[src/rtl/line_interp_p_pkg.sv]
`default_nettype none
// ============================================================================
//  Module      : interp_pkg
//  Description : Shared types and width helpers for the interpolator family.
//  Revision    : 1.0  initial release
// ============================================================================
package interp_pkg;

    typedef enum logic [0:0] {
        IDLE = 1'b0,
        RUN  = 1'b1
    } state_t;

    typedef enum logic [2:0] {
        STEP_NONE = 3'd0,
        STEP_XP   = 3'd1,
        STEP_XN   = 3'd2,
        STEP_YP   = 3'd3,
        STEP_YN   = 3'd4
    } step_t;

    // Error needs two extra bits over the coordinate width, step count one.
    localparam int ERR_PAD = 2;
    localparam int CNT_PAD = 1;

    function automatic int err_w(input int w);
        return w + ERR_PAD;
    endfunction

    function automatic int cnt_w(input int w);
        return w + CNT_PAD;
    endfunction

endpackage
`default_nettype wire

[src/rtl/line_interp_p_if.sv]
`default_nettype none
// ============================================================================
//  Module      : line_interp_p_if
//  Description : Command/status bundle between motion decoder and interpolator.
//  Revision    : 1.0  initial release
// ============================================================================
interface line_interp_p_if #(
    parameter int W     = 16,
    parameter int DIV_W = 16
);
    logic                 start;
    logic                 abort;
    logic signed [W-1:0]  xe;
    logic signed [W-1:0]  ye;
    logic [DIV_W-1:0]     step_period;
    logic                 busy;
    logic                 done;
    logic                 x_acc;
    logic                 x_dec;
    logic                 y_acc;
    logic                 y_dec;
    logic [W:0]           steps_left;

    modport master (
        output start, abort, xe, ye, step_period,
        input  busy, done, x_acc, x_dec, y_acc, y_dec, steps_left
    );

    modport slave (
        input  start, abort, xe, ye, step_period,
        output busy, done, x_acc, x_dec, y_acc, y_dec, steps_left
    );
endinterface
`default_nettype wire

[src/rtl/line_interp_p_step_rate_gen.sv]
`default_nettype none
// ============================================================================
//  Module      : step_rate_gen
//  Description : Loadable down-counter; o_tick is high while the count is zero.
//  Revision    : 1.0  initial release
// ============================================================================
module step_rate_gen #(
    parameter int DIV_W = 16
) (
    input  wire logic             sys_clk,
    input  wire logic             sys_rst,
    input  wire logic             i_load,
    input  wire logic             i_count_en,
    input  wire logic [DIV_W-1:0] i_load_val,
    output logic                  o_tick
);
    logic [DIV_W-1:0] r_cnt;

    always_ff @(posedge sys_clk or posedge sys_rst) begin
        if (sys_rst) begin
            r_cnt <= '0;
        end else if (i_load) begin
            r_cnt <= i_load_val;
        end else if (i_count_en && (r_cnt != '0)) begin
            r_cnt <= r_cnt - DIV_W'(1);
        end
    end

    assign o_tick = (r_cnt == '0);
endmodule
`default_nettype wire

[src/rtl/line_interp_p.sv]
`default_nettype none
// ============================================================================
//  Module      : line_interp_p
//  Description : Point-by-point comparison line interpolator, any quadrant.
//  Revision    : 1.0  initial release
// ============================================================================
module line_interp_p
    import interp_pkg::*;
#(
    parameter int W     = 16,
    parameter int DIV_W = 16
) (
    input  wire logic      sys_clk,
    input  wire logic      sys_rst,
    line_interp_p_if.slave bus
);
    localparam int ERR_W = err_w(W);
    localparam int CNT_W = cnt_w(W);

    state_t                   r_state;
    logic [W-1:0]             r_ax;
    logic [W-1:0]             r_ay;
    logic                     r_x_pos;
    logic                     r_y_pos;
    logic signed [ERR_W-1:0]  r_err;
    logic [CNT_W-1:0]         r_steps_left;
    logic [DIV_W-1:0]         r_period;
    logic                     r_busy;
    logic                     r_done;
    logic                     r_x_acc;
    logic                     r_x_dec;
    logic                     r_y_acc;
    logic                     r_y_dec;

    logic [W-1:0]             w_ax;
    logic [W-1:0]             w_ay;
    logic                     w_tick;
    logic                     w_accept;
    logic                     w_step_go;
    logic                     w_take_x;
    step_t                    w_step;
    logic [DIV_W-1:0]         w_load_val;

    // Magnitude as unsigned W bits, so the most negative value maps cleanly.
    assign w_ax = bus.xe[W-1] ? (~bus.xe + W'(1)) : bus.xe;
    assign w_ay = bus.ye[W-1] ? (~bus.ye + W'(1)) : bus.ye;

    assign w_accept   = (r_state == IDLE) && bus.start;
    assign w_step_go  = (r_state == RUN) && !bus.abort && w_tick && (r_steps_left != '0);
    assign w_load_val = (r_state == IDLE) ? bus.step_period : r_period;

    always_comb begin
        w_take_x = 1'b0;
        if (r_ay == '0) begin
            w_take_x = 1'b1;
        end else if (r_ax != '0) begin
            w_take_x = !r_err[ERR_W-1];
        end
        if (w_take_x) begin
            w_step = r_x_pos ? STEP_XP : STEP_XN;
        end else begin
            w_step = r_y_pos ? STEP_YP : STEP_YN;
        end
    end

    step_rate_gen #(
        .DIV_W (DIV_W)
    ) u_rate (
        .sys_clk    (sys_clk),
        .sys_rst    (sys_rst),
        .i_load     (w_accept || w_step_go),
        .i_count_en (r_state == RUN),
        .i_load_val (w_load_val),
        .o_tick     (w_tick)
    );

    always_ff @(posedge sys_clk or posedge sys_rst) begin
        if (sys_rst) begin
            r_state      <= IDLE;
            r_ax         <= '0;
            r_ay         <= '0;
            r_x_pos      <= 1'b0;
            r_y_pos      <= 1'b0;
            r_err        <= '0;
            r_steps_left <= '0;
            r_period     <= '0;
            r_busy       <= 1'b0;
            r_done       <= 1'b0;
            r_x_acc      <= 1'b0;
            r_x_dec      <= 1'b0;
            r_y_acc      <= 1'b0;
            r_y_dec      <= 1'b0;
        end else begin
            r_done  <= 1'b0;
            r_x_acc <= 1'b0;
            r_x_dec <= 1'b0;
            r_y_acc <= 1'b0;
            r_y_dec <= 1'b0;
            case (r_state)
                IDLE: begin
                    if (bus.start) begin
                        r_state      <= RUN;
                        r_busy       <= 1'b1;
                        r_ax         <= w_ax;
                        r_ay         <= w_ay;
                        r_x_pos      <= !bus.xe[W-1] && (bus.xe != '0);
                        r_y_pos      <= !bus.ye[W-1] && (bus.ye != '0);
                        r_err        <= '0;
                        r_steps_left <= {1'b0, w_ax} + {1'b0, w_ay};
                        r_period     <= bus.step_period;
                    end
                end
                RUN: begin
                    if (bus.abort) begin
                        r_state <= IDLE;
                        r_busy  <= 1'b0;
                    end else if (w_tick && (r_steps_left == '0)) begin
                        r_state <= IDLE;
                        r_busy  <= 1'b0;
                        r_done  <= 1'b1;
                    end else if (w_step_go) begin
                        r_steps_left <= r_steps_left - CNT_W'(1);
                        r_x_acc      <= (w_step == STEP_XP);
                        r_x_dec      <= (w_step == STEP_XN);
                        r_y_acc      <= (w_step == STEP_YP);
                        r_y_dec      <= (w_step == STEP_YN);
                        // A zero magnitude on the other axis makes these no-ops.
                        if (w_take_x) begin
                            r_err <= r_err - $signed({2'b00, r_ay});
                        end else begin
                            r_err <= r_err + $signed({2'b00, r_ax});
                        end
                    end
                end
                default: begin
                    r_state <= IDLE;
                    r_busy  <= 1'b0;
                end
            endcase
        end
    end

    assign bus.busy       = r_busy;
    assign bus.done       = r_done;
    assign bus.x_acc      = r_x_acc;
    assign bus.x_dec      = r_x_dec;
    assign bus.y_acc      = r_y_acc;
    assign bus.y_dec      = r_y_dec;
    assign bus.steps_left = r_steps_left;
endmodule
`default_nettype wire

[src/flat_wrapper.sv]
// flat-port wrapper written by rule: the top's interface ports become plain ports
module line_interp_p_flat import interp_pkg::*;
#(
    parameter int W     = 16,
    parameter int DIV_W = 16
)
  (sys_clk, sys_rst, bus_start, bus_abort, bus_xe, bus_ye, bus_step_period, bus_busy, bus_done, bus_x_acc, bus_x_dec, bus_y_acc, bus_y_dec, bus_steps_left);
  line_interp_p_if #(.W(W), .DIV_W(DIV_W)) bus_i ();
  input  wire logic sys_clk;
  input  wire logic sys_rst;
  input wire logic [$bits(bus_i.start)-1:0] bus_start;
  input wire logic [$bits(bus_i.abort)-1:0] bus_abort;
  input wire logic [$bits(bus_i.xe)-1:0] bus_xe;
  input wire logic [$bits(bus_i.ye)-1:0] bus_ye;
  input wire logic [$bits(bus_i.step_period)-1:0] bus_step_period;
  output wire logic [$bits(bus_i.busy)-1:0] bus_busy;
  output wire logic [$bits(bus_i.done)-1:0] bus_done;
  output wire logic [$bits(bus_i.x_acc)-1:0] bus_x_acc;
  output wire logic [$bits(bus_i.x_dec)-1:0] bus_x_dec;
  output wire logic [$bits(bus_i.y_acc)-1:0] bus_y_acc;
  output wire logic [$bits(bus_i.y_dec)-1:0] bus_y_dec;
  output wire logic [$bits(bus_i.steps_left)-1:0] bus_steps_left;
  assign bus_i.start = bus_start;
  assign bus_i.abort = bus_abort;
  assign bus_i.xe = bus_xe;
  assign bus_i.ye = bus_ye;
  assign bus_i.step_period = bus_step_period;
  assign bus_busy = bus_i.busy;
  assign bus_done = bus_i.done;
  assign bus_x_acc = bus_i.x_acc;
  assign bus_x_dec = bus_i.x_dec;
  assign bus_y_acc = bus_i.y_acc;
  assign bus_y_dec = bus_i.y_dec;
  assign bus_steps_left = bus_i.steps_left;
  line_interp_p #(.W(W), .DIV_W(DIV_W)) u_core (.sys_clk(sys_clk), .sys_rst(sys_rst), .bus(bus_i));
endmodule
[config.mk]
export PLATFORM = ihp-sg13g2
export DESIGN_NAME = line_interp_p_flat
export DESIGN_NICKNAME = d
export VERILOG_FILES = /design/src/rtl/line_interp_p_pkg.sv /design/src/rtl/line_interp_p_if.sv /design/src/rtl/line_interp_p_step_rate_gen.sv /design/src/rtl/line_interp_p.sv /design/src/flat_wrapper.sv
export SDC_FILE = /design/constraint.sdc
export NUM_CORES = 1
export LEC_CHECK = 0
export ABC_AREA = 1
export ABC_CLOCK_PERIOD_IN_PS = 5480
export BUFFER_PORTS_ARGS = -buffer_cell sg13g2_buf_2
export CAP_MARGIN = 10
export CORE_UTILIZATION = 65
export DETAILED_ROUTE_END_ITERATION = 10
export PLACE_DENSITY_LB_ADDON = 0.15
export RECOVER_POWER = 25
export SKIP_CTS_REPAIR_TIMING = 1
export SLEW_MARGIN = 20
export SYNTH_ARGS = -nofsm -noshare
export SYNTH_HDL_FRONTEND = slang
export SYNTH_SLANG_ARGS = --single-unit
[constraint.sdc]
create_clock -name sys_clk -period 5.48 [get_ports sys_clk]
set_input_delay 0.548 -clock sys_clk [delete_from_list [all_inputs] [get_ports sys_clk]]
set_output_delay 0.548 -clock sys_clk [all_outputs]
set_load 0.01 [all_outputs]
[ihp-sg13g2_excerpts/config.mk]
# From ihp-sg13g2/config.mk (excerpt)
# A value set with ?= is a default, which the design's own settings replace.
export DONT_USE_CELLS += \
sg13g2_lgcp_1 \
sg13g2_sighold \
sg13g2_slgcp_1 \
sg13g2_dfrbp_2
export IO_PLACER_V ?= Metal2
export IO_PLACER_H ?= Metal3
export CORE_MARGIN ?= 17.5
export PLACE_DENSITY ?= 0.65
export MIN_ROUTING_LAYER    ?= Metal2
export MAX_ROUTING_LAYER    ?= Metal5
[ihp-sg13g2_excerpts/tech.lef]
# From ihp-sg13g2/lef/sg13g2_tech.lef (excerpt)
LAYER Metal2
  TYPE ROUTING ;
  DIRECTION VERTICAL ;
  PITCH 0.48 ;
  WIDTH 0.20 ;
END Metal2
LAYER Metal3
  TYPE ROUTING ;
  DIRECTION HORIZONTAL ;
  PITCH 0.42 ;
  WIDTH 0.20 ;
END Metal3
LAYER Metal4
  TYPE ROUTING ;
  DIRECTION VERTICAL ;
  PITCH 0.48 ;
  WIDTH 0.20 ;
END Metal4
LAYER Metal5
  TYPE ROUTING ;
  DIRECTION HORIZONTAL ;
  PITCH 0.42 ;
  WIDTH 0.20 ;
END Metal5
# From ihp-sg13g2/lef/sg13g2_stdcell.lef (excerpt)
SITE CoreSite
  CLASS CORE ;
  SIZE 0.48 BY 3.78 ;
END CoreSite
[ihp-sg13g2_excerpts/setRC.tcl]
# From ihp-sg13g2/setRC.tcl (excerpt)
# Resistance in kohm and capacitance in pF, per um of wire. Final timing uses extracted values instead.
set_layer_rc -layer Metal2 -resistance 2.53519E-03 -capacitance 1.69121E-04
set_layer_rc -layer Metal3 -resistance 1.54329E-03 -capacitance 1.82832E-04
set_layer_rc -layer Metal4 -resistance 6.31424E-04 -capacitance 1.66454E-04
set_layer_rc -layer Metal5 -resistance 6.84051E-04 -capacitance 8.57431E-05
set_wire_rc -signal -resistance 2.07259E-03 -capacitance 1.73072E-04
set_wire_rc -clock -resistance 2.48603E-03 -capacitance 1.44812E-04
[ihp-sg13g2_excerpts/cells.lib]
/* Excerpt of the cell library that the flow read, with its values unchanged. It holds, for a
   selection of cell families, the type with the most total area after synthesis (run 1). Some cells
   of the worst setup path after layout (run 1) are included. Delay tables are given for some arcs
   of that path, cut to the rows and columns near its slews and loads. Everything else is left out.
   */
/* ihp-sg13g2/lib/sg13g2_stdcell_typ_1p20V_25C.lib */
library (sg13g2_stdcell_typ_1p20V_25C) {
  delay_model : table_lookup;
  capacitive_load_unit (1,pf);
  leakage_power_unit : "1pW";
  time_unit : "1ns";
  voltage_unit : "1V";
  nom_temperature : 25;
  nom_voltage : 1.2;
  operating_conditions (sg13g2_stdcell_typ_1p20V_25C) {
    process : 1;
    temperature : 25;
    voltage : 1.2;
  }
  lu_table_template (TIMING_DELAY_7x7ds1) {
    variable_1 : input_net_transition;
    variable_2 : total_output_net_capacitance;
  }
  cell (sg13g2_a21oi_1) {
    area : 9.072;
    cell_leakage_power : 114.477;
    pin (Y) {
      direction : "output";
      function : "!((A1*A2)+B1)";
    }
    pin (A1) {
      direction : "input";
      capacitance : 0.00301392;
    }
    pin (A2) {
      direction : "input";
      capacitance : 0.00304949;
    }
    pin (B1) {
      direction : "input";
      capacitance : 0.00287829;
    }
  }
  cell (sg13g2_buf_1) {
    area : 7.2576;
    pin (X) {
      direction : "output";
      function : "A";
      timing () {
        related_pin : "A";
        timing_sense : positive_unate;
        timing_type : combinational;
        cell_fall (TIMING_DELAY_7x7ds1) {
          index_1 ("0.0966, 0.174, 0.3294");
          index_2 ("0.0234, 0.039, 0.0648");
          values ( \
            "0.142136, 0.177085, 0.234525", \
            "0.163464, 0.198522, 0.256115", \
            "0.194589, 0.229552, 0.287209" \
          );
        }
      }
    }
    pin (A) {
      direction : "input";
      capacitance : 0.00226339;
    }
  }
  cell (sg13g2_dfrbpq_1) {
    area : 48.9888;
    cell_leakage_power : 510.516;
    pin (Q) {
      direction : "output";
      function : "IQ";
      timing () {
        related_pin : "CLK";
        timing_sense : non_unate;
        timing_type : rising_edge;
        cell_fall (TIMING_DELAY_7x7ds1) {
          index_1 ("0.0186, 0.0966");
          index_2 ("0.001, 0.0234");
          values ( \
            "0.154285, 0.209118", \
            "0.191894, 0.246853" \
          );
        }
      }
    }
    pin (CLK) {
      direction : "input";
      capacitance : 0.00276968;
    }
    pin (D) {
      direction : "input";
      capacitance : 0.00141962;
    }
    pin (RESET_B) {
      direction : "input";
      capacitance : 0.00508666;
    }
    ff (IQ,IQN) {
      clear : "RESET_B'";
      clocked_on : "CLK";
      next_state : "D";
    }
  }
  cell (sg13g2_nand2_1) {
    area : 7.2576;
    cell_leakage_power : 81.2456;
    pin (Y) {
      direction : "output";
      function : "!(A*B)";
      timing () {
        related_pin : "A";
        timing_sense : negative_unate;
        timing_type : combinational;
        cell_fall (TIMING_DELAY_7x7ds1) {
          index_1 ("0.0186, 0.0966");
          index_2 ("0.001, 0.0234, 0.039");
          values ( \
            "0.0301493, 0.124142, 0.187883", \
            "0.0529312, 0.165599, 0.230177" \
          );
        }
      }
    }
    pin (A) {
      direction : "input";
      capacitance : 0.00288593;
    }
    pin (B) {
      direction : "input";
      capacitance : 0.00297812;
    }
  }
  cell (sg13g2_nand3_1) {
    area : 9.072;
    pin (Y) {
      direction : "output";
      function : "!(A*B*C)";
      timing () {
        related_pin : "A";
        timing_sense : negative_unate;
        timing_type : combinational;
        cell_fall (TIMING_DELAY_7x7ds1) {
          index_1 ("0.0186, 0.0966, 0.174, 0.3294");
          index_2 ("0.001, 0.0234");
          values ( \
            "0.0439296, 0.180243", \
            "0.0694206, 0.217081", \
            "0.0856332, 0.252329", \
            "0.108146, 0.311207" \
          );
        }
      }
    }
    pin (A) {
      direction : "input";
      capacitance : 0.00287977;
    }
    pin (B) {
      direction : "input";
      capacitance : 0.00300949;
    }
    pin (C) {
      direction : "input";
      capacitance : 0.00297917;
    }
  }
  cell (sg13g2_nor2_1) {
    area : 7.2576;
    cell_leakage_power : 82.9235;
    pin (Y) {
      direction : "output";
      function : "!(A+B)";
    }
    pin (A) {
      direction : "input";
      capacitance : 0.00304068;
    }
    pin (B) {
      direction : "input";
      capacitance : 0.00291906;
    }
  }
  cell (sg13g2_nor2_2) {
    area : 10.8864;
    pin (Y) {
      direction : "output";
      function : "!(A+B)";
      timing () {
        related_pin : "B";
        timing_sense : negative_unate;
        timing_type : combinational;
        cell_rise (TIMING_DELAY_7x7ds1) {
          index_1 ("0.0186, 0.0966");
          index_2 ("0.001, 0.0234");
          values ( \
            "0.0310609, 0.0993172", \
            "0.0515849, 0.133242" \
          );
        }
      }
    }
    pin (A) {
      direction : "input";
      capacitance : 0.00580332;
    }
    pin (B) {
      direction : "input";
      capacitance : 0.00560432;
    }
  }
  cell (sg13g2_o21ai_1) {
    area : 9.072;
    cell_leakage_power : 126.64;
    pin (Y) {
      direction : "output";
      function : "!((A1+A2)*B1)";
    }
    pin (A1) {
      direction : "input";
      capacitance : 0.00337155;
    }
    pin (A2) {
      direction : "input";
      capacitance : 0.0033406;
    }
    pin (B1) {
      direction : "input";
      capacitance : 0.00320963;
    }
  }
}
# After elaboration in Yosys (flattened, before gate mapping)
# Index checks and enable logic that the tools add are counted.
[totals]
ff_bits = 108
wordCells = 107
[classes]
add_sub_neg = 7
n_eq_ne = 9
mux = 48
n_bitwise = 3
n_reduce_logical = 25
[ops]
columns = ["cell", "n"]
rows = [
  ["$mux W18", 5],
  ["$mux W16", 5],
  ["$mux W17", 4],
  ["$reduce_bool A16 Y1", 4],
  ["$pmux W18 S2", 1],
  ["$pmux W17 S2", 1],
  ["$add A16 B2 Y16 const B", 2],
  ["$logic_not A16 Y1", 2],
  ["$not A16 Y16", 2],
  ["$mux W1", 27],
  ["$add A18 B17 Y18", 1],
  ["$sub A18 B17 Y18", 1],
  ["$add A16 B16 Y17", 1],
  ["$logic_not A17 Y1", 1],
  ["$reduce_bool A17 Y1", 1],
  ["$sub A17 B1 Y17 const B", 1],
  ["$sub A16 B1 Y16 const B", 1],
  ["$logic_and A1 B1 Y1", 8],
  ["$ne A2 B2 Y1 const B", 4],
  ["$eq A3 B2 Y1 const B", 2],
  ["$mux W3", 2],
  ["$logic_not A1 Y1", 4],
  ["$pmux W1 S2", 2],
  ["$reduce_and A2 Y1", 2],
  ["8 further kinds", 8],
]

# Longest topological paths before layout
# Gate-level depths: netlist (run 1).
[depth]
word_depth = 9
mapped_depth = 33

# Cells and area by module
# A second synthesis (run 1) with hierarchy kept.
[unflattened]
hier_cells = 1049
area_unflattened_um2 = 13212.1
[by_module_without_submodules]
columns = ["module", "instances", "cells_each", "area_per_inst_um2", "seq_area_each_um2"]
rows = [
  ["line_interp_p", 1, 880, 11214.4, 4507.0],
  ["step_rate_gen", 1, 169, 1997.7, 783.8],
]

# Worst setup path before layout (run 1)
# No wires, ideal clock.
[synth_timing]
kind = "reg2reg"
startpoint = "register u_core.r_ax[1]"
endpoint = "register u_core.r_err[16]"
setup_time_ps = 119
arrival_time_ps = 2756
required_time_ps = 5361
path_slack_ps = 2605
path_stages_with_launch = 32
period_less_slack_ps = 2875
path_cell_list = "dfrbpq_1 -> nor2_2 -> nand3_1 -> nor3_2 -> nand3_1 -> nor3_2 -> nand3_1 -> nor3_2 -> nand3_1 -> nand2_2 -> nand2_2 -> buf_4 -> nand2b_2 -> a21oi_2 -> nor2_1 -> nand3_1 -> nand2_2 -> nand3_1 -> nand2_2 -> nand3_1 -> nand2_2 -> nand2_2 -> nand2_2 -> nand2_2 -> nand2_2 -> nand3_1 -> nand2_2 -> nand3_1 -> nand2_1 -> nand2_2 -> nand3_1 -> nand2_2"
[synth_between]
elab_chain_len = 8
word_cells_on_any_way = 9
[synth_rtl]
columns = ["item", "line", "rtl"]
rows = [
  ["start: declaration", "line_interp_p.sv:21", "logic [W-1:0] r_ax;"],
  ["start signal: assignment", "line_interp_p.sv:104", "r_ax <= w_ax;"],
  ["branches (longest 3 deep; another with $add A18 B17 Y18)", "-", ""],
  ["$mux W18 (*)", "line_interp_p.sv:128", "if (w_take_x) begin"],
  ["$mux W18 (*)", "line_interp_p.sv:121", "end else if (w_step_go) begin"],
  ["$mux W18 (*)", "line_interp_p.sv:117", "end else if (w_tick && (r_steps_left == '0)) begin"],
  ["$mux W18 (*)", "line_interp_p.sv:114", "if (bus.abort) begin"],
  ["$pmux W18 S2 (*)", "line_interp_p.sv:99", "case (r_state)"],
  ["end signal: assignment", "line_interp_p.sv:129", "r_err <= r_err - $signed({2'b00, r_ay});"],
  ["end signal: assignment", "line_interp_p.sv:131", "r_err <= r_err + $signed({2'b00, r_ax});"],
  ["end: declaration", "line_interp_p.sv:25", "logic signed [ERR_W-1:0] r_err;"],
]
# Mark *: on every way between the ends. The select of a mux whose other input is x is not followed.
# A chain may end at the register's enable or synchronous reset.

# Final worst setup path (run 1)
[layout_timing]
startpoint = "register u_core.r_ax[0]"
endpoint = "register u_core.r_err[15]"
# The elaborated chain is that of the path after synthesis.

# Use of the excerpt's cells after synthesis (run 1)
[synth_cell_usage]
columns = ["lib_cell", "n", "area_um2"]
rows = [
  ["dfrbpq_1", 108, 5290.8],
  ["nor2_1", 151, 1095.9],
  ["a21oi_1", 98, 889.1],
  ["nand2_1", 121, 878.2],
  ["o21ai_1", 90, 816.5],
  ["nand3_1", 50, 453.6],
  ["buf_1", 33, 239.5],
  ["nor2_2", 3, 32.7],
  ["types not in the excerpt (24)", 349, 3274.6],
  ["total", 1003, 12970.7],
]

# Cell delays on the worst setup path of the routed design (run 1)
# With extracted wires. A load is pins plus wire; the timer also models wire resistance, so a delay can differ from the table's value at that load.
[layout_launch]
kind = "reg2reg"
launch_clk_at_ns = 0.2965
[layout_path_arcs]
columns = ["lib_cell", "pins", "edges", "wire_delay_in_ns", "in_slew_ns", "fanout", "output_load_pF", "arc_delay_ns"]
rows = [
  ["dfrbpq_1", "CLK -> Q", "rise -> fall", 0.0000, 0.0300, 4, 0.0210, 0.2086],
  ["nor2_2", "B -> Y", "fall -> rise", 0.0001, 0.0719, 3, 0.0150, 0.0936],
  ["nand3_1", "A -> Y", "rise -> fall", 0.0001, 0.0841, 4, 0.0178, 0.1749],
  ["nor3_2", "C -> Y", "fall -> rise", 0.0002, 0.1701, 3, 0.0140, 0.1478],
  ["nand3_1", "A -> Y", "rise -> fall", 0.0002, 0.1365, 3, 0.0123, 0.1573],
  ["nor3_2", "C -> Y", "fall -> rise", 0.0000, 0.1383, 4, 0.0158, 0.1490],
  ["nand3_1", "A -> Y", "rise -> fall", 0.0002, 0.1427, 3, 0.0159, 0.1849],
  ["nor3_2", "C -> Y", "fall -> rise", 0.0002, 0.1646, 4, 0.0209, 0.1809],
  ["nand3_1", "A -> Y", "rise -> fall", 0.0002, 0.1746, 2, 0.0120, 0.1677],
  ["nand2_2", "A -> Y", "fall -> rise", 0.0001, 0.1393, 5, 0.0298, 0.1086],
  ["nand2_2", "A -> Y", "rise -> fall", 0.0007, 0.0914, 7, 0.0282, 0.1182],
  ["buf_1", "A -> X", "fall -> fall", 0.0003, 0.1029, 8, 0.0382, 0.1767],
  ["[9 not listed]", "-", "-", "-", "-", "-", "-", "-"],
  ["nand3_1", "A -> Y", "rise -> fall", 0.0001, 0.0436, 3, 0.0163, 0.1475],
  ["nand2_2", "A -> Y", "fall -> rise", 0.0001, 0.1554, 2, 0.0080, 0.0624],
  ["nand3_1", "A -> Y", "rise -> fall", 0.0001, 0.0496, 2, 0.0112, 0.1183],
  ["nand2_2", "A -> Y", "fall -> rise", 0.0001, 0.1166, 2, 0.0073, 0.0545],
  ["nand3_1", "A -> Y", "rise -> fall", 0.0000, 0.0424, 2, 0.0105, 0.1108],
  ["nand2_2", "A -> Y", "fall -> rise", 0.0001, 0.1095, 2, 0.0078, 0.0546],
  ["nand3_1", "A -> Y", "rise -> fall", 0.0000, 0.0422, 2, 0.0110, 0.1137],
  ["nand2_2", "A -> Y", "fall -> rise", 0.0001, 0.1125, 2, 0.0072, 0.0536],
  ["nand2_1", "A -> Y", "rise -> fall", 0.0000, 0.0416, 1, 0.0034, 0.0476],
  ["nand2_1", "A -> Y", "fall -> rise", 0.0000, 0.0353, 1, 0.0035, 0.0348],
  ["nand3_1", "A -> Y", "rise -> fall", 0.0000, 0.0312, 1, 0.0044, 0.0688],
  ["nand2_1", "A -> Y", "fall -> rise", 0.0000, 0.0702, 1, 0.0020, 0.0402],
]
[layout_capture]
arrival_time_ns = 3.7772
required_time_ns = 5.6633
path_slack_ns = 1.8861

==> results of run 1 <==
## Yosys cell counts (4+ instances only)
master,n
sg13g2_nor2_1,151
sg13g2_inv_1,142
sg13g2_nand2_1,121
sg13g2_dfrbpq_1,108
sg13g2_a21oi_1,98
sg13g2_o21ai_1,90
sg13g2_nand3_1,50
sg13g2_xnor2_1,36
sg13g2_buf_1,33
sg13g2_nand3b_1,23
sg13g2_nor2b_1,23
sg13g2_nand2_2,21
sg13g2_xor2_1,15
sg13g2_a221oi_1,13
sg13g2_nand2b_1,13
sg13g2_a22oi_1,11
sg13g2_nor3_1,8
sg13g2_or2_1,6
sg13g2_and2_1,5
sg13g2_nor4_1,5
sg13g2_a21o_1,4
sg13g2_buf_4,4
sg13g2_mux2_1,4
sg13g2_nand4_1,4
## worst max-delay path: cells and delay by family, from the launching register on
kind	cells	cell delay, ns
and+or+nand+nor	30	3.01
buffers and inverters	2	0.24
DFF	1	0.21
## worst paths after layout
kind,depth (start not counted),startpoint,to
setup / recovery,32,u_core.r_ax[0]$_DFFE_PP0P_,u_core.r_err[15]$_DFFE_PP0P_
hold / removal,1,u_core.r_y_pos$_DFFE_PP0P_,u_core.bus.y_dec$_DFF_PP0_
setup reg to reg,32,u_core.r_ax[0]$_DFFE_PP0P_,u_core.r_err[15]$_DFFE_PP0P_
hold reg to reg,1,u_core.r_y_pos$_DFFE_PP0P_,u_core.bus.y_dec$_DFF_PP0_
max in group asynchronous,7,sys_rst,u_core.r_period[13]$_DFFE_PP0P_
min in group asynchronous,2,sys_rst,u_core.bus.steps_left[5]$_DFFE_PP0P_
## placed cells by master (no fill, tap or decap), types with 21 or more instances in the layout
cell type        count
sg13g2_nor2_1      151
sg13g2_inv_1       146
sg13g2_nand2_1     121
sg13g2_dfrbpq_1    108
sg13g2_a21oi_1      98
sg13g2_o21ai_1      90
sg13g2_buf_1        76
sg13g2_buf_2        62
sg13g2_nand3_1      50
sg13g2_xnor2_1      36
sg13g2_nand3b_1     23
sg13g2_nor2b_1      23
sg13g2_nand2_2      21
## metal layers
layer   GRT usage (%)  share of wire [%]  vias up
Metal4          0.117                2.4        2
Metal2           25.8                 52     2929
Metal1              -                  -     3553
Metal3           17.4                 45      112
Metal5              0              0.030        -
## state kept, by name, summed over array words and instances (netlist names)
name                   count
u_core.r_err              18
u_core.bus.steps_left     17
u_core.r_ax               16
u_core.r_ay               16
u_core.r_period           16
u_core.u_rate.r_cnt       16
u_core.bus.busy            1
u_core.bus.done            1
u_core.bus.x_acc           1
u_core.bus.x_dec           1
u_core.bus.y_acc           1
u_core.bus.y_dec           1
u_core.r_state             1
u_core.r_x_pos             1
u_core.r_y_pos             1
## kinds of logic after synthesis
| logic type | count (synthesis) | synth area share [%] |
|---|---|---|
| AO/OA/AOI/OAI | 217 | 16.0 |
| XOR/XNOR | 51 | 5.71 |
| buffers and inverters | 185 | 8.74 |
| flip-flops | 108 | 40.8 |
| AND/OR/NAND/NOR | 438 | 28.2 |
| multiplexers | 4 | 0.560 |
## cell type report
class | instances | area (sq um) | share of cell area (%)
clock inverters | 4 | 21.8 | 0.150
repair buffers | 138 | 1110 | 7.67
inverters | 145 | 795 | 5.47
multi-input cells | 710 | 6550 | 45.1
clock buffers | 17 | 749 | 5.16
flip-flops and latches | 108 | 5290 | 36.4
## per-stage QoR
step / hold slack (ns) / cells / total power (W) / worst slack, ns / utilization [%]
floorplan: 0.237 / 1003 / 0.00172 / 2.61 / -
global placement: 0.264 / 1101 / 0.00186 / 2.06 / 70.0
detailed placement: 0.257 / 1101 / 0.00187 / 1.94 / 70.0
CTS: 0.265 / 1122 / 0.00255 / 1.92 / 73.9
global route: 0.271 / 1122 / 0.00265 / 1.45 / 73.8
finish: 0.264 / 1122 / 0.00254 / 1.89 / 73.8
## where the power goes
| group | total, W | switching [W] | internal, W |
|---|---|---|---|
| registers | 0.00137 | 0.0000870 | 0.00128 |
| clock network | 0.000668 | 0.000228 | 0.000439 |
| logic | 0.000500 | 0.000285 | 0.000214 |
| total | 0.00254 | 0.000600 | 0.00194 |
==> impl.org, run 1 <==
** Clock network
- At the later pin of the worst-skew pair, clock insertion delay measures about 0.30 ns.
- Clock buffers created by TritonCTS :: 17
- No sink is reached through more buffers than the 2 on the longest clock path.
- TritonCTS built the clock tree.
- Root Buffer Master :: sg13g2_buf_8
- In this run the number of H-tree levels came out at 4.
- Clock Sinks :: ~110
- Clock transition at the registers of the reported paths :: 0.03 ns

** Hold path
- Path class of the lowest-slack min-delay path :: reg2reg

** STA
- Sum of negative setup slack :: 0 ns
- Max Clock Freq :: 278 MHz
- Final Setup Violations :: 0
- Period Utilization, post-route :: between 60% and 70%
- At the pin with the least slew margin, the transition time is between 0.3 and 0.4 ns.
- The count of final hold-check violations was 0.
- The number of max-fanout violations in the final report was 1.
- Number of slew-limit violations in the final report :: 0
- Worst setup skew after layout :: between 0.006 and 0.007 ns
- Setup repair after global routing left no endpoint under its margin.
- Headroom to the max-slew limit came out at about 85%.
- Shortest period the worst path allows :: roughly 3.6 ns

** Placed design
- Summed over all nets, the half-perimeter wirelength after detailed placement is around 19 mm.
- Post-placement cell area :: 13800 sq um
- During placement, the flow inserted port buffers numbering 74.
- The congestion estimate from routability-driven global placement came to slightly above 0.5.

** Synth
- Portion of the post-synthesis area used by sequential elements :: 40.8%
- A synthesized cell averages approximately 13 sq um.
- Post-synth top flop :: sg13g2_dfrbpq_1
- Cell type with the highest aggregate area in the netlist :: sg13g2_dfrbpq_1
- Counting every instance in the synthesized netlist gives between 1000 and 1500.
- For this run, the number of Yosys warnings is 1.
- Post-synthesis register bit count :: 108
- The number of nets in the synthesized netlist is around 1100.
- Ranked by total cell area, the synthesized netlist is headed by sg13g2_dfrbpq_1, sg13g2_nor2_1, sg13g2_a21oi_1, sg13g2_nand2_1, sg13g2_o21ai_1.
- Area of the mapped netlist :: about 13000 sq um
- Synthesis instantiated 32 different standard cells from the library.
- The top cell type by area accounts for between 40% and 50% of the synthesized area.

** Cells and area
- Summing all non-filler instances in the final layout gives an area of between 10000 and 15000 sq um.
- From synthesis to final layout, the design area changed by 11.9%.
- The final layout contains between 1000 and 1500 nets.
- Fill cell instance count of the final layout :: slightly below 1000
- The repair_antennas step left the layout with diodes totalling 0.
- Fraction of final layout cells with drive strength greater than 1 :: 9.89%

** Floorplan
- The initialized floorplan defines 37 standard-cell rows.
- Initial standard-cell utilization of the core :: between 60% and 70%
- The region available for standard cell placement spans about 20000 sq um.
- # IOs :: between 70 and 80
- Die footprint :: around 31000 sq um
- Height of the die :: about 180 um
- Width of the die :: approximately 180 um
- Tap Count :: 0

** Worst setup path
- The critical path is of the reg2reg type.
- Nature of the critical path endpoint :: flop
- CP max stage cell :: sg13g2_dfrbpq_1
- Data required time at the worst endpoint :: 5.66 ns
- Most common cell type on the critical path :: sg13g2_nand3_1
- Setup slack of the most critical reg-to-reg path :: ~1.9 ns
- Critical path arrival :: between 3 and 4 ns
- Critical-path maximum fanout :: 8
- STA classifies the critical path startpoint as a flop.
- The largest single stage delay on the critical path is between 0.2 and 0.25 ns.

** GRT
- Maximum number of pins on one net before global-route repair :: 17
- GRT Total Usage :: about a tenth
- Antenna violations before repair :: 0
- The via count of the first global-routing pass is a little under 7000.
- Gr ovfl total :: 0
- First-pass GRT wire length :: 39.2 mm

** Drt
- Routed wirelength normalized by instance count :: 21.1 um
- Antenna-violating nets left :: 0
- In the final routing, the length of wire on Metal2 measures 12.4 mm.
- The routed design uses ~560 um of Metal4 wire.
- Using the TritonRoute via totals, the vias-per-cell ratio works out to between 5 and 6.
- Number of detailed-routing iterations run before antenna repair :: 4
- Routed length on Metal3 :: between 10 and 15 mm
- After detailed routing, the number of remaining DRC violations is 0.
- In this run, the number of DRC markers left after iteration 0 of detailed routing was approximately 420.
- The final layout contains routed wiring with a total length of approximately 24 mm.
- The detailed router placed approximately 6600 vias in this run.

** Outcome
- The flow ran to the end, but the final reports show violations.
- Violations in the final reports :: max-fanout violations

** Run
- Max-cap violations in this run came to 0.

** Power
- IR analysis of the VDD net gives a maximum drop of roughly 0.0053 V.
- Static Leak :: 398 nW
- Power density normalized to cell area :: 175 nW/um^2
No activity file was read; power rests on OpenSTA's default activity.
==> run 2: changes to the inputs <==
ABC_AREA = 0   (was 1)
ABC_CLOCK_PERIOD_IN_PS = 3560   (was 5480)
CORE_UTILIZATION = 61   (was 65)
clock period = 3.56 ns   (was 5.48 ns; I/O delays follow)
==> run 2 against run 1 <==
Compared with the run above:
- the run still ends with max-fanout violations unresolved
- global-route usage shrank 0.23 points
- synthesized cell count shrank 5.7%
- maximum frequency grew 28%
- highest routed layer is now Metal4
==> impl.org, run 2 <==
** Power
- The design draws around 0.0042 W.
- Summed over all cells, the static leakage comes to about 520 nW.
- Power density normalized to cell area :: between 200 and 300 nW/um^2
- Peak supply drop :: about 0.0073 V

** Worst setup path
- On the worst path, the slowest cell contributes a delay of 0.32 ns.
- Critical path arrival :: about 3 ns
- At the worst endpoint, the required time is around 3.7 ns.
- STA classifies the critical path startpoint as a flop.
- The signal on the critical path passes through nor3_2 > nand4_1 > o21ai_1 > nand3_1 > and3_1 > nor3_2 > nand4_1 > a221oi_1 > or4_1 > nor3_1 > or3_1 > or3_1 > a21oi_2 > mux2_1.
- Of all nets on the critical path, the largest fanout is 7.
- The worst setup path is of the reg2reg kind.
- Origin of the critical flop-to-flop path :: u_core.r_ax[0]$_DFFE_PP0P_
- CP max stage cell :: sg13g2_o21ai_1
- STA classifies the critical path endpoint as a flop.
- Worst setup path start :: u_core.r_ax[0]$_DFFE_PP0P_

** STA
- Shortest period the worst path allows :: 2.80 ns
- The worst pin sits at a relative slew slack of 85.0%.
- At the pin with the least slew margin, the transition time is ~0.38 ns.
- The final critical path takes up 78.7% of the cycle.
- Max-fanout violation count :: 1
- The worst path meets setup with 0.759 ns of slack.
- Setup total negative slack on the finished layout was measured at 0 ns.
- Setup repair after global routing left no endpoint under its margin.
- The max-slew violation count came to 0.
- For this run, the top clock speed supported by timing is around 360 MHz.
- Setup violations remaining at the end of the flow were counted as 0.
- Worst setup skew after layout :: ~0.015 ns
- Count of endpoints failing hold in the final timing report :: 0

** Cells and area
- Layout overhead on the synthesized area :: 10.0%
- Fill cell instance count of the final layout :: 1099
- The finished layout holds ~1000 standard cells, fillers aside.
- In the final layout, the multi-input gates occupy between 7000 and 8000 sq um.
- Max FFs per register :: 18
- # diodes :: 0
- At the end of the flow, the number of nets in the layout was 1098.
- Fraction of final layout cells with drive strength greater than 1 :: about a tenth
- u_core.r_err holds more flip-flops than any other register.
- Area taken by flip-flops and latches :: 5290 sq um
- Most common cell after layout, fill and taps aside :: sg13g2_o21ai_1
- For this run, the share of the core covered by cells in the final layout is between 60 and 70%.
- In the layout the commonest cells are sg13g2_o21ai_1, sg13g2_dfrbpq_1, sg13g2_nand2_1.

** Synth
- Cell type with the highest aggregate area in the netlist :: sg13g2_dfrbpq_1
- After synthesis, flip-flops and latches occupy about two fifths of the total area.
- Yosys warning count :: 1
- In the synthesized netlist the dominant register cell turns out to be sg13g2_dfrbpq_1.
- The average instance in the mapped netlist occupies around 14 sq um.
- By count the netlist is led by sg13g2_o21ai_1, sg13g2_dfrbpq_1, sg13g2_nand2_1.
- The number of nets handed over by synthesis was about 1000.
- Cell with the most instances after synthesis :: sg13g2_o21ai_1
- Post-synthesis register bit count :: 108
- Ranking of synthesized cells by area :: sg13g2_dfrbpq_1, sg13g2_o21ai_1, sg13g2_nand2_1, sg13g2_xnor2_1, sg13g2_xor2_1
- Area of the mapped netlist :: roughly 14000 sq um
- Number of distinct library cell variants in the gate-level netlist after synthesis :: 36
- Synthesis produced a netlist whose cell count is 946.
- Share of Yosys cell area claimed by the top area cell type :: approximately two fifths

** Drt
- In the routed layout, each cell is associated on average with a via count of 6.43.
- Vias :: around 6700
- Post-Route WL :: 26.0 mm
- Routed wirelength normalized by instance count :: 24.8 um
- Post-route DRC violation count :: 0
- Iter 0 DRT Violations :: 396
- Once detail routing completed, the nets flagged for antenna violations numbered 0.
- The first TritonRoute pass finished after 5 iterations.

** GRT
- Gr ovfl total :: 0
- Antenna violations before repair :: 0
- Number of global-route vias before repair :: between 6000 and 7000
- GRT Total Usage :: 10.4%
- Maximum number of pins on one net before global-route repair :: 17
- First-pass GRT wire length :: 41.5 mm

** Placed design
- Post-Place Setup Slack :: 0.793 ns
- At the end of routability-driven placement, the weighted congestion stood at approximately 0.53.
- Once detailed placement completed, the half-perimeter wirelength came to roughly 21 mm.
- Once placement completed, the tool counted placed cells totaling roughly 1000.
- Input and output buffers added on the ports amount to 74.

** Clock network
- Clock Sinks :: 108
- Clock buffers created by TritonCTS :: 17
- The H-tree was split into 4 levels.
- Clock latency on the worst-skew pair :: roughly 0.3 ns
- TritonCTS built the clock tree.
- Clock transition at the registers of the reported paths :: ~0.03 ns
- CTS placed an instance of sg13g2_buf_8 at the clock tree root.
- The longest clock path from root to sink contains 2 buffers.

** Floorplan
- Die footprint :: approximately 34000 sq um
- Across the placement rows, the number of tap cells is 0.
- 75 I/O pins were placed.
- In this run the horizontal extent of the chip is between 150 and 200 um.
- Once the floorplan was initialized, standard cells occupied 62.3% of the core.
- In this run the vertical extent of the chip is between 150 and 200 um.
- After floorplanning, the core was divided into 39 placement rows.
- Core Footprint :: roughly 22000 sq um

** Hold path
- The worst hold path belongs to the class in2reg.
- Source of the worst hold timing path :: bus_step_period[6]

** Outcome
- The run finished, with violations left.
- The final reports fail on max-fanout violations.

** Run
- Across the run, the number of max-cap violations was 0.
[run 2: changes by cell type after synthesis, moves of 14 or more]
cell,delta
sg13g2_inv_1,-107
sg13g2_nor2_1,-104
sg13g2_a21oi_1,-40
sg13g2_o21ai_1,+39
sg13g2_nor3_1,+34
sg13g2_nand3_1,-30
sg13g2_mux2_1,+22
sg13g2_xor2_1,+22
sg13g2_nand2_2,-20
sg13g2_nand2_1,-17
sg13g2_nand3b_1,-15
sg13g2_and3_1,+14
sg13g2_or4_1,+14
[run 2: per-stage QoR]
stage / area, sq um / hold slack [ns]
5_1_grt: 15100 / 0.215
4_1_cts: 15100 / 0.222
3_3_place_gp: 14300 / 0.269
2_1_floorplan: 13700 / 0.248
3_5_place_dp: 14300 / 0.273
6_report: 15100 / 0.251
[run 2: cell families (layout without fill, tap and decap cells)]
kind of cell              Yosys count  in the layout  synth area share (%)
AOI/OAI and AO/OA                 241            241                  17.4
xor gates and xnor gates           86             86                  9.10
buffers and inverters             100            202                  5.64
DFF                               108            108                  38.6
muxes                              28             28                  3.86
and+or+nand+nor                   383            383                  25.4
[run 2: power breakdown]
group | switching [W] | internal, W
Combinational | 0.000570 | 0.000454
Sequential | 0.000168 | 0.00198
Clock | 0.000343 | 0.000676
[run 2: area by class of cell]
type                    count  share of cell area (%)
flip-flops and latches    108                    35.1
clock buffers              17                    4.97
multi-input cells         738                    50.7
inverters                  35                    1.26
repair buffers            146                    7.88
clock inverters             4                   0.144
[run 2: worst paths after layout]
path                                                       end  slack, ns  depth (start not counted)
worst min-delay path            u_core.r_period[6]$_DFFE_PP0P_       0.25                          2
worst max register to register    u_core.r_err[16]$_DFFE_PP0P_       0.76                         14
worst min register to register      u_core.bus.x_dec$_DFF_PP0_       0.28                          1
worst max-delay path              u_core.r_err[16]$_DFFE_PP0P_       0.76                         14
max in group asynchronous           u_core.r_ax[9]$_DFFE_PP0P_       2.33                          6
min in group asynchronous           u_core.bus.x_dec$_DFF_PP0_       0.36                          2
[run 2: worst max-delay path, delay by kind of cell (launching register included)]
family,cells,cell delay [ns]
AOI/OAI and AO/OA,3,0.60
muxes,1,0.16
and+or+nand+nor,10,1.67
DFF,1,0.24
[run 2: per-layer routing]
layer | up-vias | track usage (%) | routed length [um]
Metal1 | 3583 | - | -
Metal5 | - | 0 | 0
Metal3 | 130 | 17.1 | 11800
Metal2 | 3029 | 25.2 | 13300
Metal4 | 0 | 0.0657 | 871
==> run 3: changes to the inputs <==
ABC_CLOCK_PERIOD_IN_PS = 2470   (was 3560)
CORE_UTILIZATION = 55   (was 61)
clock period = 2.47 ns   (was 3.56 ns; I/O delays follow)
==> run 3 against run 2 <==
Compared with the run above:
- via count up 7.0%
- the run ends with max-fanout violations, negative setup slack unresolved
- clock power up 46%
- largest power group unchanged
- combinational power up 66%
- highest routed layer unchanged
- total power up 49%
- final cell count up 11%
==> impl.org, run 3 (synthesized netlist as in run 2, its figures left out) <==
** Outcome
- The run finished, with violations left.
- The final reports fail on max-fanout violations, negative setup slack.

** Power
- Overall power after layout :: about 0.0062 W
- Internal power contribution :: 0.00459 W
- Peak supply drop :: 0.00413 V
- Summed over all nets, the switching power comes to roughly 0.0016 W.
- Gate power share :: a little over a quarter
- Dividing total power by cell area gives a power density of between 300 and 400 nW/um^2.
- Clock share of power :: about a quarter
- Static Leak :: ~610 nW
- In this run, flip-flops and latches consume between 40% and 50% of the power.
- Net Sw Frac :: a little over a quarter

** Cells and area
- Core occupancy in the finished layout :: between 60% and 70%
- Layout net count :: roughly 1200
- The library cell used most frequently in the layout, excluding fill and tap cells, is sg13g2_buf_1.
- Top library cells by usage in the layout, fill and taps aside :: sg13g2_buf_1, sg13g2_o21ai_1, sg13g2_dfrbpq_1
- Fill cells in the final layout number ~1300.
- Max FFs per register :: 18
- Top reg by flops :: u_core.r_err
- Compared with the post-synthesis result, the final layout area differs by 17.6%.
- # diodes :: 0
- Cells with a size suffix above 1 make up ~12% of the layout.

** Placed design
- Port buffer count :: 74
- At the end of routability-driven placement, the weighted congestion stood at roughly 0.52.
- HPWL after detailed placement :: between 20 and 25 mm
- Post-Place Setup Slack :: -0.0748 ns

** Worst setup path
- Data required time at the worst endpoint :: 2.65 ns
- Worst setup path start :: u_core.r_ay[4]$_DFFE_PP0P_
- Critical-path maximum fanout :: 5
- Origin of the critical flop-to-flop path :: u_core.r_ay[4]$_DFFE_PP0P_
- The worst setup path is launched from a flop.
- Critical path arrival :: about 2.7 ns
- STA classifies the critical path endpoint as a flop.
- Following the worst setup path forward leads to its endpoint at u_core.r_err[16]$_DFFE_PP0P_.
- Setup slack of the most critical reg-to-reg path :: -0.07 ns
- Counting cells, the worst reg-to-reg path comes to 17.
- Endpoint of the worst-slack reg-to-reg timing path :: u_core.r_err[16]$_DFFE_PP0P_
- Type of the worst setup path :: reg2reg

** GRT
- The initial antenna violation count is 0.
- The total overflow left after global routing is 0.
- First-pass GRT wire length :: about 44 mm
- Entering global routing, the biggest net connects 17 pins.
- Number of global-route vias before repair :: 7100
- GRT Total Usage :: 10.0%

** STA
- Between clock sinks in the finished design, the worst skew comes to approximately 0.0062 ns.
- After layout, the worst setup slack is -0.0709 ns.
- Subtracting the final worst setup slack from the clock period gives around 2.5 ns.
- Number of slew-limit violations in the final report :: 0
- Final Setup Violations :: 2
- The number of max-fanout violations in the final report was 1.
- The count of final hold-check violations is 0.
- Max Clock Freq :: a little under 400 MHz
- The tightest hold path in the finished design has a slack of around 0.14 ns.
- RSZ-0062 raised after global routing :: yes
- In the finished design, the share of the clock period the worst path needs comes to 103%.
- Worst rel slew slack :: a little under nine tenths
- For the final routed database, the setup TNS stands at -0.0938 ns.
- Pin slew with the least headroom to its limit :: roughly 0.36 ns

** Drt
- Iter 0 DRT Violations :: 437
- Number of detailed-routing iterations run before antenna repair :: 4
- Antenna-violating nets left :: 0
- Wire segments on Metal3 add up to roughly 12 mm in the final route.
- Metal2 routed wirelength after detailed routing :: between 10 and 15 mm
- After detailed routing, the total wire length is between 20 and 30 mm.
- Vias :: about 7000
- Dividing the detail-routed wire length by the instance count gives about 24 um.
- Dividing the detail-routed via count by the number of cells gives ~6.2.
- The routed design uses around 1.1 mm of Metal4 wire.
- The highest metal layer carrying signal wires in the routed design is Metal4.
- For this run, design rule violations remaining after detail routing come to 0.

** Clock network
- The longest clock path from root to sink contains 2 buffers.
- Clock Sinks :: around 110
- Clock buffers created by TritonCTS :: 17
- Clock transition at the registers of the reported paths :: approximately 0.030 ns
- The clock tree synthesis step divided the H-tree into 4 levels.
- For the worst-skew pair, the clock arrives at the later sink with an insertion delay of 0.30 ns.
- TritonCTS clock tree :: done
- The tree is rooted in a sg13g2_buf_8.

** Floorplan
- Height of the die :: approximately 190 um
- Number of rows created at floorplan :: 41
- Width of the die :: between 150 and 200 um
- Tap Count :: 0
- Core Footprint :: 24400 sq um
- Pin placement for this block handled 75 I/O pins.
- Die footprint :: around 37000 sq um
- For this configuration, the core starts out at a cell density of between 50% and 60%.

** Run
- Max-cap violations in this run came to 0.

** Hold path
- The min-delay analysis places its worst path in the category in2reg.
-- run 3: cell count changes in the layout (fill, tap and decap cells not counted), moves of 5 or more --
cell	change
sg13g2_a21oi_1	-6
sg13g2_a21oi_2	+6
sg13g2_buf_1	+92
sg13g2_buf_2	+19
sg13g2_nor2_1	-5
sg13g2_nor2_2	+5
sg13g2_nor3_1	-7
sg13g2_nor3_2	+7
-- run 3: per-stage QoR --
step	cell area, sq um	instances
after CTS	15800	1139
after detailed placement	15000	1118
after global placement	15000	1118
final	16100	1161
after floorplan	13700	946
after global routing	16100	1161
-- run 3: power by group through the flow --
stage	clock network (W)	logic (W)	registers, W
floorplan	0	0.00110	0.00307
global placement	0	0.00159	0.00307
detailed placement	0	0.00161	0.00308
CTS	0.00150	0.00162	0.00306
global route	0.00156	0.00187	0.00310
finish	0.00149	0.00169	0.00306
-- run 3: critical path, stage by stage, from the launching register on --
cell             delay [ns]
sg13g2_dfrbpq_1        0.19
sg13g2_nor4_1          0.19
sg13g2_nand4_1         0.15
sg13g2_buf_2           0.12
sg13g2_and2_1          0.12
sg13g2_nand3_1         0.12
sg13g2_buf_1           0.10
sg13g2_a21oi_1         0.06
sg13g2_or4_1           0.23
sg13g2_a21oi_2         0.12
sg13g2_a221oi_1        0.10
sg13g2_or4_1           0.25
sg13g2_nor3_1          0.15
sg13g2_or3_1           0.14
sg13g2_buf_2           0.09
sg13g2_o21ai_1         0.07
sg13g2_a21oi_2         0.08
sg13g2_mux2_1          0.16
-- run 3: layout make-up --
type                    count  area (sq um)  area share [%]
multi-input cells         738          7800            48.4
flip-flops and latches    108          5290            32.8
repair buffers            259          2070            12.8
clock buffers              17           749            4.65
inverters                  35           191            1.18
clock inverters             4          21.8           0.135
-- run 3: how the worst min path moves through the flow --
stage                               startpoint                             end  depth (start not counted)
floorplan           u_core.r_x_pos$_DFFE_PP0P_      u_core.bus.x_dec$_DFF_PP0_                          1
global placement    u_core.r_y_pos$_DFFE_PP0P_      u_core.bus.y_dec$_DFF_PP0_                          1
detailed placement  u_core.r_y_pos$_DFFE_PP0P_      u_core.bus.y_dec$_DFF_PP0_                          1
CTS                         bus_step_period[5]  u_core.r_period[5]$_DFFE_PP0P_                          2
global route                bus_step_period[5]  u_core.r_period[5]$_DFFE_PP0P_                          2
finish                      bus_step_period[5]  u_core.r_period[5]$_DFFE_PP0P_                          2
-- run 3: per-layer routing --
| layer | track usage [%] | up-vias |
|---|---|---|
| Metal1 | - | 3804 |
| Metal2 | 24.5 | 3252 |
| Metal3 | 16.2 | 159 |
| Metal4 | 0.372 | 0 |
| Metal5 | 0 | - |
